--- src/rtl/ctrl_types_pkg.sv ---
// Shared controller types: the operation command encoding and host front-end states.
package ctrl_types_pkg;

  typedef enum logic [1:0] {
    NOOP   = 2'b00,
    READ   = 2'b01,
    UPSERT = 2'b10,
    DELETE = 2'b11
  } operation_e;

  typedef enum logic [1:0] {
    IDLE  = 2'b00,
    ISSUE = 2'b01,
    WAIT  = 2'b10,
    RESP  = 2'b11
  } host_if_state_e;

endpackage

--- src/rtl/cache_host_if.sv ---
// Host request front end: accepts one request, issues a one-cycle command to the
// controller, waits for the rdy rising edge (or watchdog expiry) and holds the response.
module cache_host_if
  import ctrl_types_pkg::*;
#(
  parameter int KEY_WIDTH      = 16,
  parameter int VALUE_WIDTH    = 64,
  parameter int TIMEOUT_CYCLES = 64
) (
  input  logic                   clk,
  input  logic                   rst_n,
  input  logic                   req_valid,
  output logic                   req_ready,
  input  operation_e             req_op,
  input  logic [KEY_WIDTH-1:0]   req_key,
  input  logic [VALUE_WIDTH-1:0] req_value,
  output logic                   rsp_valid,
  input  logic                   rsp_ready,
  output logic                   rsp_succ,
  output logic                   rsp_timeout,
  output logic [VALUE_WIDTH-1:0] rsp_value,
  output operation_e             operation_out,
  output logic [KEY_WIDTH-1:0]   key_out,
  output logic [VALUE_WIDTH-1:0] value_out,
  input  logic                   rdy_in,
  input  logic                   op_succ_in,
  input  logic [VALUE_WIDTH-1:0] value_in
);

  localparam int WD_W = $clog2(TIMEOUT_CYCLES + 1);
  localparam logic [WD_W-1:0] WD_LAST = WD_W'(TIMEOUT_CYCLES - 1);

  host_if_state_e  state_q;
  host_if_state_e  state_d;
  operation_e      op_q;
  logic            rdy_q;
  logic [WD_W-1:0] wd_q;
  logic            rdy_rise;
  logic            wd_expired;

  assign rdy_rise   = rdy_in & ~rdy_q;
  assign wd_expired = (wd_q == WD_LAST);

  always_ff @(posedge clk or negedge rst_n) begin
    if (!rst_n) begin
      state_q <= IDLE;
    end else begin
      state_q <= state_d;
    end
  end

  // operation_out is decoded from state so an async reset forces NOOP at once.
  always_comb begin
    state_d       = state_q;
    req_ready     = 1'b0;
    rsp_valid     = 1'b0;
    operation_out = NOOP;
    case (state_q)
      IDLE: begin
        req_ready = 1'b1;
        if (req_valid) begin
          state_d = (req_op == NOOP) ? RESP : ISSUE;
        end
      end
      ISSUE: begin
        operation_out = op_q;
        state_d       = WAIT;
      end
      WAIT: begin
        if (rdy_rise || wd_expired) begin
          state_d = RESP;
        end
      end
      RESP: begin
        rsp_valid = 1'b1;
        if (rsp_ready) begin
          state_d = IDLE;
        end
      end
      default: state_d = IDLE;
    endcase
  end

  // A rdy edge in the same cycle as watchdog expiry is a normal completion.
  always_ff @(posedge clk or negedge rst_n) begin
    if (!rst_n) begin
      op_q        <= NOOP;
      key_out     <= '0;
      value_out   <= '0;
      rsp_succ    <= 1'b0;
      rsp_timeout <= 1'b0;
      rsp_value   <= '0;
      rdy_q       <= 1'b0;
      wd_q        <= '0;
    end else begin
      rdy_q <= rdy_in;
      case (state_q)
        IDLE: begin
          if (req_valid) begin
            op_q        <= req_op;
            key_out     <= req_key;
            value_out   <= req_value;
            rsp_succ    <= 1'b0;
            rsp_timeout <= 1'b0;
            rsp_value   <= '0;
          end
        end
        ISSUE: begin
          wd_q <= '0;
        end
        WAIT: begin
          if (!wd_expired) begin
            wd_q <= wd_q + 1'b1;
          end
          if (rdy_rise) begin
            rsp_succ    <= op_succ_in;
            rsp_timeout <= 1'b0;
            rsp_value   <= (op_q == READ) ? value_in : '0;
          end else if (wd_expired) begin
            rsp_succ    <= 1'b0;
            rsp_timeout <= 1'b1;
            rsp_value   <= '0;
          end
        end
        default: ;
      endcase
    end
  end

endmodule

--- config.mk ---
export PLATFORM = ihp-sg13g2
export DESIGN_NAME = cache_host_if
export DESIGN_NICKNAME = d
export VERILOG_FILES = /design/src/rtl/ctrl_types_pkg.sv /design/src/rtl/cache_host_if.sv
export SDC_FILE = /design/constraint.sdc
export NUM_CORES = 1
export LEC_CHECK = 0
export ABC_AREA = 1
export BUFFER_PORTS_ARGS = -buffer_cell sg13g2_buf_2
export CAP_MARGIN = 20
export CELL_PAD_IN_SITES_DETAIL_PLACEMENT = 0
export CELL_PAD_IN_SITES_GLOBAL_PLACEMENT = 1
export CORE_MARGIN = 20
export CORE_UTILIZATION = 40
export CTS_BUF_LIST = sg13g2_buf_2 sg13g2_buf_4 sg13g2_buf_8
export CTS_CLUSTER_SIZE = 5
export DETAILED_ROUTE_END_ITERATION = 10
export PLACE_DENSITY = 0.95
export SYNTH_ARGS = -nofsm -noshare
export SYNTH_HDL_FRONTEND = slang
export SYNTH_SLANG_ARGS = --single-unit
--- constraint.sdc ---
create_clock -name clk -period 3 [get_ports clk]
set_clock_uncertainty 0.2 [all_clocks]
set_input_delay 0.15 -clock clk [delete_from_list [all_inputs] [get_ports clk]]
set_output_delay 0.15 -clock clk [all_outputs]
set_load 0.02 [all_outputs]
==> results.txt, run 1 <==
* Result of the run: finished with violations
- Violations in the final reports: fanout limit
- Setup bufs post-CTS: 0
- Worst ir drop on vdd: 0.00940 V
* Post-synth top area share: 67.4%
- The first global-routing pass estimated 49500 µm of wire.
* Total global routing track utilization: 10.2%
- Sorting the synthesized cells by how often they occur yields sg13g2_nand2_1, sg13g2_dfrbpq_1, sg13g2_mux2_1.
- The floorplan has 44 rows.
* Antenna violations before repair: 0
* Endpoint arrival time on the critical path: 1.77 ns
- Detailed routing placed a total of 1200 µm of wire on Metal4.
* Hold violation count in the final report: 0
- Counting cells, the worst reg-to-reg path comes to 6.
- Netlist Area Pre-Place: 0.0115 mm²
- Nets in the synthesized netlist: 686
- Instance count of the mapped netlist: 534
* Final Instance Count excl. Fillers: 1077
- Detailed routing inserted a total of 5862 vias.
- Reg-to-Reg End: value_out[1]
- Buffers from clock root to sink, at most: 3
- Type of element launching the critical path: primary input
- For the pin with the worst max-slew slack, the measured transition is 0.258 ns.
- Final routed wire length divided by cell count: 31.5 µm
- Most numerous cell in the Yosys netlist: sg13g2_nand2_1
- Die height: 209 µm
* Net total in the final layout: 1229
* Number of clock buffers inserted by TritonCTS: 49
* RSZ-0062 raised after global routing: false
* Port-buffer cells: 301
* Fraction of the yosys area taken by sequential cells: 67.4%
* Clock sink total: 158
- The flow inserted 0 tap cells.
- The repair_antennas step left the layout with diodes totalling 0.
- Critical path required time: 2.98 ns
- Die footprint: 0.0439 mm²
* DIE WIDTH: 209 µm
- After clock tree synthesis, the clock-pin slew on the worst setup and hold paths is 0.02 ns.
- The tightest min-delay check is of the primary input to asynchronous set/reset pin type.
- Post-route DRC: 0
- On the worst path, the slowest cell contributes a delay of 0.35 ns.
* Yosys Warn Count: 1
- Source-to-sink clock delay at the later pin of the worst-skew pair: 0.30 ns
- Reported max-cap violation count: 0
- Max-slew headroom at the worst pin: 89.7%
* Library cell appearing most often on the critical path: sg13g2_buf_1
- Fill cells in the final layout number 1220.
- Worst r2r src: state_q[0]
* Wire length on Metal2: 18000 µm
- After global routing the overflow that remains totals 0.
* TritonCTS clock tree: done
- In this run, distinct cell masters in the synthesized netlist total 18.
- Post-Route WL: 33900 µm
- Compared with the post-synthesis result, the final layout area differs by 57.3%.
* Fraction of layout cells with a size suffix above 1: 33.2%
- Pins over their fanout limit: 1
* Cells along the critical path: dlygate4sd3_1, buf_2, nor2b_1, nand3_1, nor2_1, buf_1, buf_1, buf_1, nand2_1, nand2_1
- Flip-flop cell with the highest count after synthesis: sg13g2_dfrbpq_1
- Initial DRT Pass Iterations: 4
- Final GP Congestion: 0.630
* Via density per instance: 5.44
* Largest fanout on the critical path: 8
* Number of H-tree levels: 5
- Worst-case register-to-register setup slack: 1.22 ns
- A synthesized cell averages 21.5 µm².
- Tightest hold margin: 0.0271 ns
- The critical path in this run is classified as primary input to flip-flop.
* Most area-hungry cell type in the Yosys netlist: sg13g2_dfrbpq_1
- Metal3 WL: 14600 µm
- The root buffer cell chosen for the clock tree is sg13g2_buf_8.
* Crit end category: flip-flop
- Effective utilization at floorplan: 40.9%
- Count of final setup violators: 0
- Synth top area cells: sg13g2_dfrbpq_1, sg13g2_nand2_1, sg13g2_mux2_1, sg13g2_nand3_1, sg13g2_buf_2
* Number of nets with antenna violations after detailed routing: 0
- Period Utilization, post-route: 59.6%
* Violation count after the first detailed-route iteration: 255
* Static leakage: 0.822 µW
- Fin. max-slew vios: 0
- Highest-delay cell along the critical path: sg13g2_dlygate4sd3_1
- Placeable Area: 0.0281 mm²
* Flip-flop and latch count after synthesis: 158
- Placed Cells: 874
- Sum Neg Setup Slack: 0 ns
- Largest net degree at the start of global routing: 17
- The worst path needs 1.79 ns of the cycle, external delays included.
* Number of global-route vias before repair: 6223
- Dividing total power by cell area gives a power density of 446 mW/mm².
- I/O pin count: 302
* Post-detail-place hpwl: 22200 µm
- Static timing analysis puts the maximum clock frequency at 560 MHz.
-- metal layers --
layer / GRT usage [%] / share of wire (%) / vias to the layer above
Metal3: 15.3 / 43 / 136
Metal5: 0 / 0 / -
Metal4: 0.753 / 3.5 / 0
Metal1: - / - / 2946
Metal2: 25.9 / 53 / 2780
-- worst max path at each step --
stage                     startpoint       endpoint  cells after the start
final                         rdy_in   rsp_value[5]                     10
after global routing      state_q[0]   value_out[1]                      6
after CTS                     rdy_in   rsp_value[1]                     10
after detailed placement  state_q[0]  value_out[63]                      6
after global placement    state_q[0]  value_out[19]                      6
after floorplan           state_q[0]     key_out[0]                      6
-- report_power, final --
part | internal (µW) | total (µW) | switching [µW]
Clock | 1200 | 1840 | 640
Combinational | 991 | 2120 | 1130
Sequential | 3840 | 4110 | 271
Total | 6020 | 8060 | 2040
-- critical path: cells and delay by family --
family                 cells  cell delay, ns
and+or+nand+nor            5            0.61
buffers and inverters      5            1.01
-- registers in the layout, summed over array words and instances (netlist names) --
name / count
value_out: 64
rsp_timeout: 1
rsp_value: 64
key_out: 16
state_q: 2
rdy_q: 1
op_q: 2
rsp_succ: 1
wd_q: 7
-- final cells by class --
class                           count  area (µm²)  area share, %
Clock buffer                       49        1160           6.40
Clock inverter                      2        10.9         0.0603
Inverter                           15        81.6          0.452
Multi-Input combinational cell    337        3400           18.8
Sequential cell                   158        7740           42.8
Timing Repair Buffer              516        5680           31.4
-- per-stage QoR --
step | utilization [%] | instance area (µm²) | total power [µW] | worst slack, ns
3_3_place_gp | 51.3 | 14400 | 5990 | 1.34
5_1_grt | 64.3 | 18100 | 8370 | 1.07
3_5_place_dp | 51.3 | 14400 | 6030 | 1.28
2_1_floorplan | - | 11500 | 5210 | 1.68
4_1_cts | 64.3 | 18100 | 8000 | 1.26
6_report | 64.3 | 18100 | 8060 | 1.21
-- timing repair --
| item | in CTS | in global routing |
|---|---|---|
| resized for setup | 0 | 0 |
| hold buffers | 152 | 0 |
| hold endpoints to repair | 151 | 0 |
-- layout by cell type (no fill, tap or decap) --
master and instances:
sg13g2_nand2_2 3, sg13g2_nand2_1 217, sg13g2_nor3_2 1, sg13g2_o21ai_1 3, sg13g2_nor2_1 5, sg13g2_a22oi_1 1, sg13g2_a21oi_1 2, sg13g2_dlygate4sd3_1 152
sg13g2_buf_2 304, sg13g2_buf_8 49, sg13g2_dfrbpq_1 158, sg13g2_buf_1 60, sg13g2_nor2_2 1, sg13g2_inv_1 17, sg13g2_nand2b_1 3, sg13g2_nand3_1 17
sg13g2_nand4_1 2, sg13g2_mux2_1 80, sg13g2_nor2b_1 2
-- logic make-up (layout without fill, tap and decap cells) --
| group | after synthesis | in the layout | synth area share (%) |
|---|---|---|---|
| and+or+nand+nor | 251 | 251 | 16.5 |
| muxes | 80 | 80 | 12.6 |
| buffers and inverters | 39 | 582 | 2.99 |
| DFF | 158 | 158 | 67.4 |
| AOI/OAI and AO/OA | 6 | 6 | 0.489 |
No activity file was read; power rests on OpenSTA's default activity.
==> run 2, diff against run 1 <==
- CORE_UTILIZATION: 40 -> 35
- PLACE_DENSITY: 0.95 -> 0.9
- clock period: 3 -> 1.6 ns (I/O delays scaled with it)
==> results.txt, run 2 (synthesis results as in run 1) <==
- The clock latency on the worst-skew pair was 0.31 ns (about the same).
* CTS root buf: sg13g2_buf_8
* Worst ir drop on vdd: 0.0110 V (+17%)
* Fraction of layout cells with a size suffix above 1: 34.1% (+0.83 points)
* Final design utilization: 56.8% (-7.4 points)
- The power density normalized to cell area is 833 mW/mm² (+87%).
* Static leakage: 1.06 µW (+29%)
- For the finished layout, the period the worst path requires is 1.48 ns.
* Port-buffer cells: 301 (unchanged)
- The number of max-fanout violations in the final report came to 1 (unchanged).
- Placeable Area: 0.0321 mm² (+14%)
- RSZ-0062 raised after global routing: false
- Post-detail-place hpwl: 23200 µm (+4.3%)
- After layout, the worst path uses 92.7% of the clock period.
- Max-slew headroom at the worst pin: 90.1% (+0.35 points)
- The flow ran to the end, but the final reports show violations.
* Initial DRT Pass Iterations: 4 (unchanged)
- I/O pin count: 302 (unchanged)
* Number of antenna cells inserted: 0 (unchanged)
- The largest registers in the layout are rsp_value: 64 flops, value_out: 64 flops, key_out: 16 flops.
- Number of global-route vias before repair: 6398 (+2.8%)
* Type of element launching the critical path: flip-flop
- The wire length on Metal4 is 1470 µm (+23%).
* Count of final setup violators: 0 (unchanged)
* TritonCTS clock tree: done
* DIE WIDTH: 221 µm (+5.6%)
- P&R area growth vs syn: 59.1%
- The total overflow reported by the global router is 0 (unchanged).
* Tapcell Cnt: 0 (unchanged)
- Reported max-cap violation count: 0 (unchanged)
- The final number of max-transition violations is 0 (unchanged).
- Largest net degree at the start of global routing: 17 (unchanged)
* Number of nets with antenna violations after detailed routing: 0 (unchanged)
- The initial detailed-routing violation count is 238 (-6.7%).
* Commonest non-fill, non-tap cell in the layout: sg13g2_buf_2
- Maximum clock frequency: 674 MHz
- Final GP Congestion: 0.629 (-0.17%)
* Tightest Hold Check Type: primary input to flip-flop
- The number of antenna violations at the first check in global routing is 0 (unchanged).
- The final wirelength is 34700 µm (+2.4%).
- Via density per instance: 5.43 (-0.21%)
* Reg clk slew, reported paths: 0.03 ns (about the same)
* Number of clock buffers inserted by TritonCTS: 49 (unchanged)
- The initial core utilization is 35.7% (-5.1 points).
- In the layout the commonest cells are sg13g2_buf_2, sg13g2_nand2_1, sg13g2_dfrbpq_1.
- Worst setup slack before clock tree synthesis: 0.137 ns (-1.14 ns)
- The total routing usage reported by global routing came to 9.24% (-0.93 points).
- The TritonCTS sink count was 158 (unchanged).
- The count of vias placed by the detailed router is 5931 (+1.2%).
* Critical path required time: 1.58 ns (-1.40 ns)
- The average wire length per cell after detail routing came to 31.8 µm (+0.99%).
- Wire length on Metal2: 17100 µm (-5.3%)
* Crit end category: flip-flop
* Number of H-tree levels: 5 (unchanged)
* Critical path type: flip-flop to flip-flop
- First-pass GRT wire length: 49900 µm (+0.74%)
- The largest fanout on the critical path is 7 (-1).
* Endpoint arrival time on the critical path: 1.47 ns (-0.30 ns)
- Slack of the critical path: 0.117 ns (-1.10 ns)
- Die height: 221 µm (+5.6%)
* Row count: 47 (+6.8%)
- Top sig layer: Metal4
* Transition at the pin with the smallest max-transition slack: 0.249 ns (-0.00866 ns)
* Violations in the final reports: fanout limit
- The post-route setup TNS is 0 ns (unchanged).
- Buffers from clock root to sink, at most: 3 (unchanged)
- The final routed DRC violation total was 0 (unchanged).
- Die footprint: 0.0489 mm² (+11%)
* Hold violation count in the final report: 0 (unchanged)
- The net total in the final layout is 1244 (+1.2%).
- Metal3 WL: 16100 µm (+10%)
run 2: routing by layer:
metal | global-route usage, % | vias to the layer above
Metal1 | - | 2970
Metal3 | 15.2 | 172
Metal5 | 0 | -
Metal2 | 21.7 | 2789
Metal4 | 0.807 | 0
run 2: timing repair:
action / in CTS / in global routing
hold buffers: 153 / 0
gates resized for setup: 0 / 2
setup buffers: 0 / 0
endpoints found under the hold margin: 160 / 0
endpoints found under the setup margin: 0 / 3
run 2: metrics by stage:
stage                     cells  hold slack [ns]  area, µm²  total power, µW
after floorplan             534          -0.0878      11500             9770
after global routing       1092           0.0365      18300            15800
after CTS                  1092           0.0312      18300            15100
final                      1092           0.0531      18300            15200
after global placement      888          -0.0234      14600            11300
after detailed placement    888          -0.0202      14600            11400
run 2: cell type report:
cell class	instances	area [µm²]
timing repair buffer	531	5880
sequential	158	7740
clock buffer	49	1160
inverter	15	81.6
multi-input combinational	337	3400
clock inverter	2	10.9
fill	1547	13900
run 2: worst paths after layout:
kind | start | to | slack, ns | cells after the start
max | state_q[0] | value_out[50] | 0.12 | 6
min | rdy_in | rdy_q | 0.05 | 2
max reg2reg | state_q[0] | value_out[50] | 0.12 | 6
min reg2reg | rsp_value[20] | rsp_value[20] | 0.08 | 2
max in group asynchronous | rst_n | rsp_value[39] | 0.44 | 4
min in group asynchronous | rst_n | value_out[23] | 0.23 | 2
run 2: power by group:
part           internal (µW)  switching [µW]  total (µW)
clock network           2240            1190        3440
registers               7190             532        7730
logic                   1930            2140        4070
total                  11400            3870       15200
run 2: critical path: stages, from the launching register on:
cell and delay, ns:
sg13g2_dfrbpq_1 0.23, sg13g2_nor2_1 0.10, sg13g2_nand2_1 0.07, sg13g2_buf_4 0.13
sg13g2_buf_1 0.19, sg13g2_buf_1 0.22, sg13g2_mux2_1 0.21
==> run 3, diff against run 2 <==
- CORE_UTILIZATION: 35 -> 34
- CTS_BUF_LIST: sg13g2_buf_2 sg13g2_buf_4 sg13g2_buf_8 -> unset
- PLACE_DENSITY: 0.9 -> 0.88
==> results.txt, run 3 (synthesis results as in run 1) <==
- Result of the run: finished with violations
- Violations in the final reports: fanout limit
- The final core area utilization came to 57.3% (+0.49 points).
- Fillcell total: 1606 (+3.8%)
* Top flop regs: rsp_value: 64 flops, value_out: 64 flops, key_out: 16 flops
* Fin. max-slew vios: 0 (unchanged)
* Largest net degree at the start of global routing: 17 (unchanged)
- Die footprint: 0.0501 mm² (+2.4%)
* Final routed wire length divided by cell count: 33.0 µm (+3.9%)
* Tightest hold margin: 0.0207 ns (-0.0324 ns)
- The number of standard-cell rows in the floorplan is 47 (unchanged).
* Source-to-sink clock delay at the later pin of the worst-skew pair: 0.37 ns (+0.06 ns)
- Type of element launching the critical path: flip-flop
- Critical path required time: 1.65 ns (+0.07 ns)
* First-pass GRT wire length: 52000 µm (+4.2%)
- The number of max-fanout violations in the final report is 1 (unchanged).
- Count of final setup violators: 0 (unchanged)
- DIE WIDTH: 224 µm (+1.2%)
- Maximum clock frequency: 666 MHz (-1.3%)
- The area of all placed cells without fillers was 0.0187 mm² (+2.2%).
- Number of clock buffers inserted by TritonCTS: 49 (unchanged)
* Tightest Hold Check Type: primary input to flip-flop
* Number of antenna cells inserted: 0 (unchanged)
- The number of max-capacitance violations reported is 0 (unchanged).
- The initial detailed-routing violation count came to 248 (+4.2%).
* Final Instance Count excl. Fillers: 1096 (+0.37%)
- The boundary pin count was 302 (unchanged).
- The total overflow reported by the global router was 0 (unchanged).
- Multi-input logic area: 0.00340 mm² (+0.11%)
- The transition at the pin with the smallest max-transition slack was 0.245 ns (-0.00348 ns).
- Worst r2r src: state_q[0]
- The net total in the final layout is 1248 (+0.32%).
* Detailed-route via count: 6020 (+1.5%)
- The startpoint identified for the worst hold timing path is rdy_in.
- The largest fanout on the critical path was 6 (-1).
- Max-slew headroom at the worst pin: 90.2% (+0.14 points)
- Footprint of the flip-flops and latches: 0.00774 mm² (unchanged)
- Commonest cells after routing, fill and taps aside: sg13g2_buf_2, sg13g2_nand2_1, sg13g2_dfrbpq_1
* Critical Path Source: state_q[0]
* Final worst path period need: 1.50 ns (+0.0189 ns)
- The detailed-route vias per instance is 5.49 (+1.1%).
* Static leakage: 1.06 µW (about the same)
- Buffers from clock root to sink, at most: 3 (unchanged)
- The critical path in this run is classified as flip-flop to flip-flop.
- Relative to the synthesized area, the layout overhead comes to 62.6%.
- Placement Cell Area: 0.0146 mm² (-0.24%)
- Commonest non-fill, non-tap cell in the layout: sg13g2_buf_2
* PD cells: 865 mW/mm² (+3.8%)
- The worst setup path is captured at a flip-flop.
* Tapcell Cnt: 0 (unchanged)
- Endpoint arrival time on the critical path: 1.55 ns (+0.08 ns)
- Period Utilization, post-route: 93.9% (+1.2 points)
- The placed cell count is 882 (-0.68%).
- Die height: 224 µm (+1.2%)
- Port-buffer cells: 301 (unchanged)
* Post-route DRC: 0 (unchanged)
* Hold violation count in the final report: 0 (unchanged)
- The number of global-route vias before repair came to 6364 (-0.53%).
* Total global routing track utilization: 9.38% (+0.14 points)
- The total number of H-tree levels was 5 (unchanged).
- Initial DRT Pass Iterations: 4 (unchanged)
- The maximum vdd ir drop was 0.0121 V (+9.8%).
* Final GP Congestion: 0.627 (-0.38%)
* Fraction of layout cells with a size suffix above 1: 34.4% (+0.33 points)
* Post-Route WL: 36200 µm (+4.3%)
* Number of nets with antenna violations after detailed routing: 0 (unchanged)
* TritonCTS clock tree: done
- The half-perimeter wire length of the detailed placement result is 23800 µm (+2.5%).
* CTS root buf: sg13g2_buf_8
* Placeable Area: 0.0326 mm² (+1.3%)
- The number of antenna violations at the first check in global routing is 0 (unchanged).
* Clock sink total: 158 (unchanged)
* Reg clk slew, reported paths: 0.03 ns (about the same)
- The post-route setup TNS was 0 ns (unchanged).
- The initial core utilization was 35.3% (-0.47 points).
==> run 3: changes by cell type in the layout (fill, tap and decap cells not counted), sizes merged <==
cell	delta
dlygate4sd3	+1
buf	+3
==> run 3: stage by stage <==
stage	total power, µW	worst slack [ns]
5_1_grt	16800	-0.00403
3_5_place_dp	11400	0.137
3_3_place_gp	11400	0.133
4_1_cts	16000	0.0340
6_report	16200	0.0976
2_1_floorplan	9770	0.276
==> run 3: repair_timing <==
item                       4_1_cts  5_1_grt
setup endpoints to repair        0       14
setup buffers                    0        9
hold endpoints to repair       184        0
hold buffers                   154        0
gates resized for setup          0        2
==> run 3: cell type report <==
class | instances | area share, %
timing repair buffer | 535 | 31.8
multi-input combinational | 337 | 18.2
clock buffer | 49 | 8.05
clock inverter | 2 | 0.0583
sequential | 158 | 41.4
inverter | 15 | 0.437
==> run 3: final timing paths <==
path	to	slack, ns	cells past startpoint
max in group asynchronous	rsp_value[58]	0.49	5
min reg2reg	rsp_succ	0.08	2
max	value_out[17]	0.1	5
max reg2reg	value_out[17]	0.1	5
min in group asynchronous	value_out[13]	0.24	3
min	rdy_q	0.02	2
==> run 3: critical path: stages, from the launching register on <==
cell and delay [ns]:
sg13g2_dfrbpq_1 0.22, sg13g2_nor2_1 0.19, sg13g2_nand2_2 0.13, sg13g2_buf_2 0.14
sg13g2_mux2_1 0.13, sg13g2_dlygate4sd3_1 0.38
==> run 3: power by group <==
part | total (µW) | switching (µW) | internal [µW]
combinational | 4160 | 2180 | 1980
sequential | 7710 | 519 | 7190
clock | 4290 | 1320 | 2970
==> run 3: layer usage <==
layer	wire (µm)	track usage, %	vias to the layer above
Metal3	16600	15.3	162
Metal4	1450	0.573	4
Metal1	-	-	2980
Metal2	18100	22.5	2874
Metal5	9	0	-
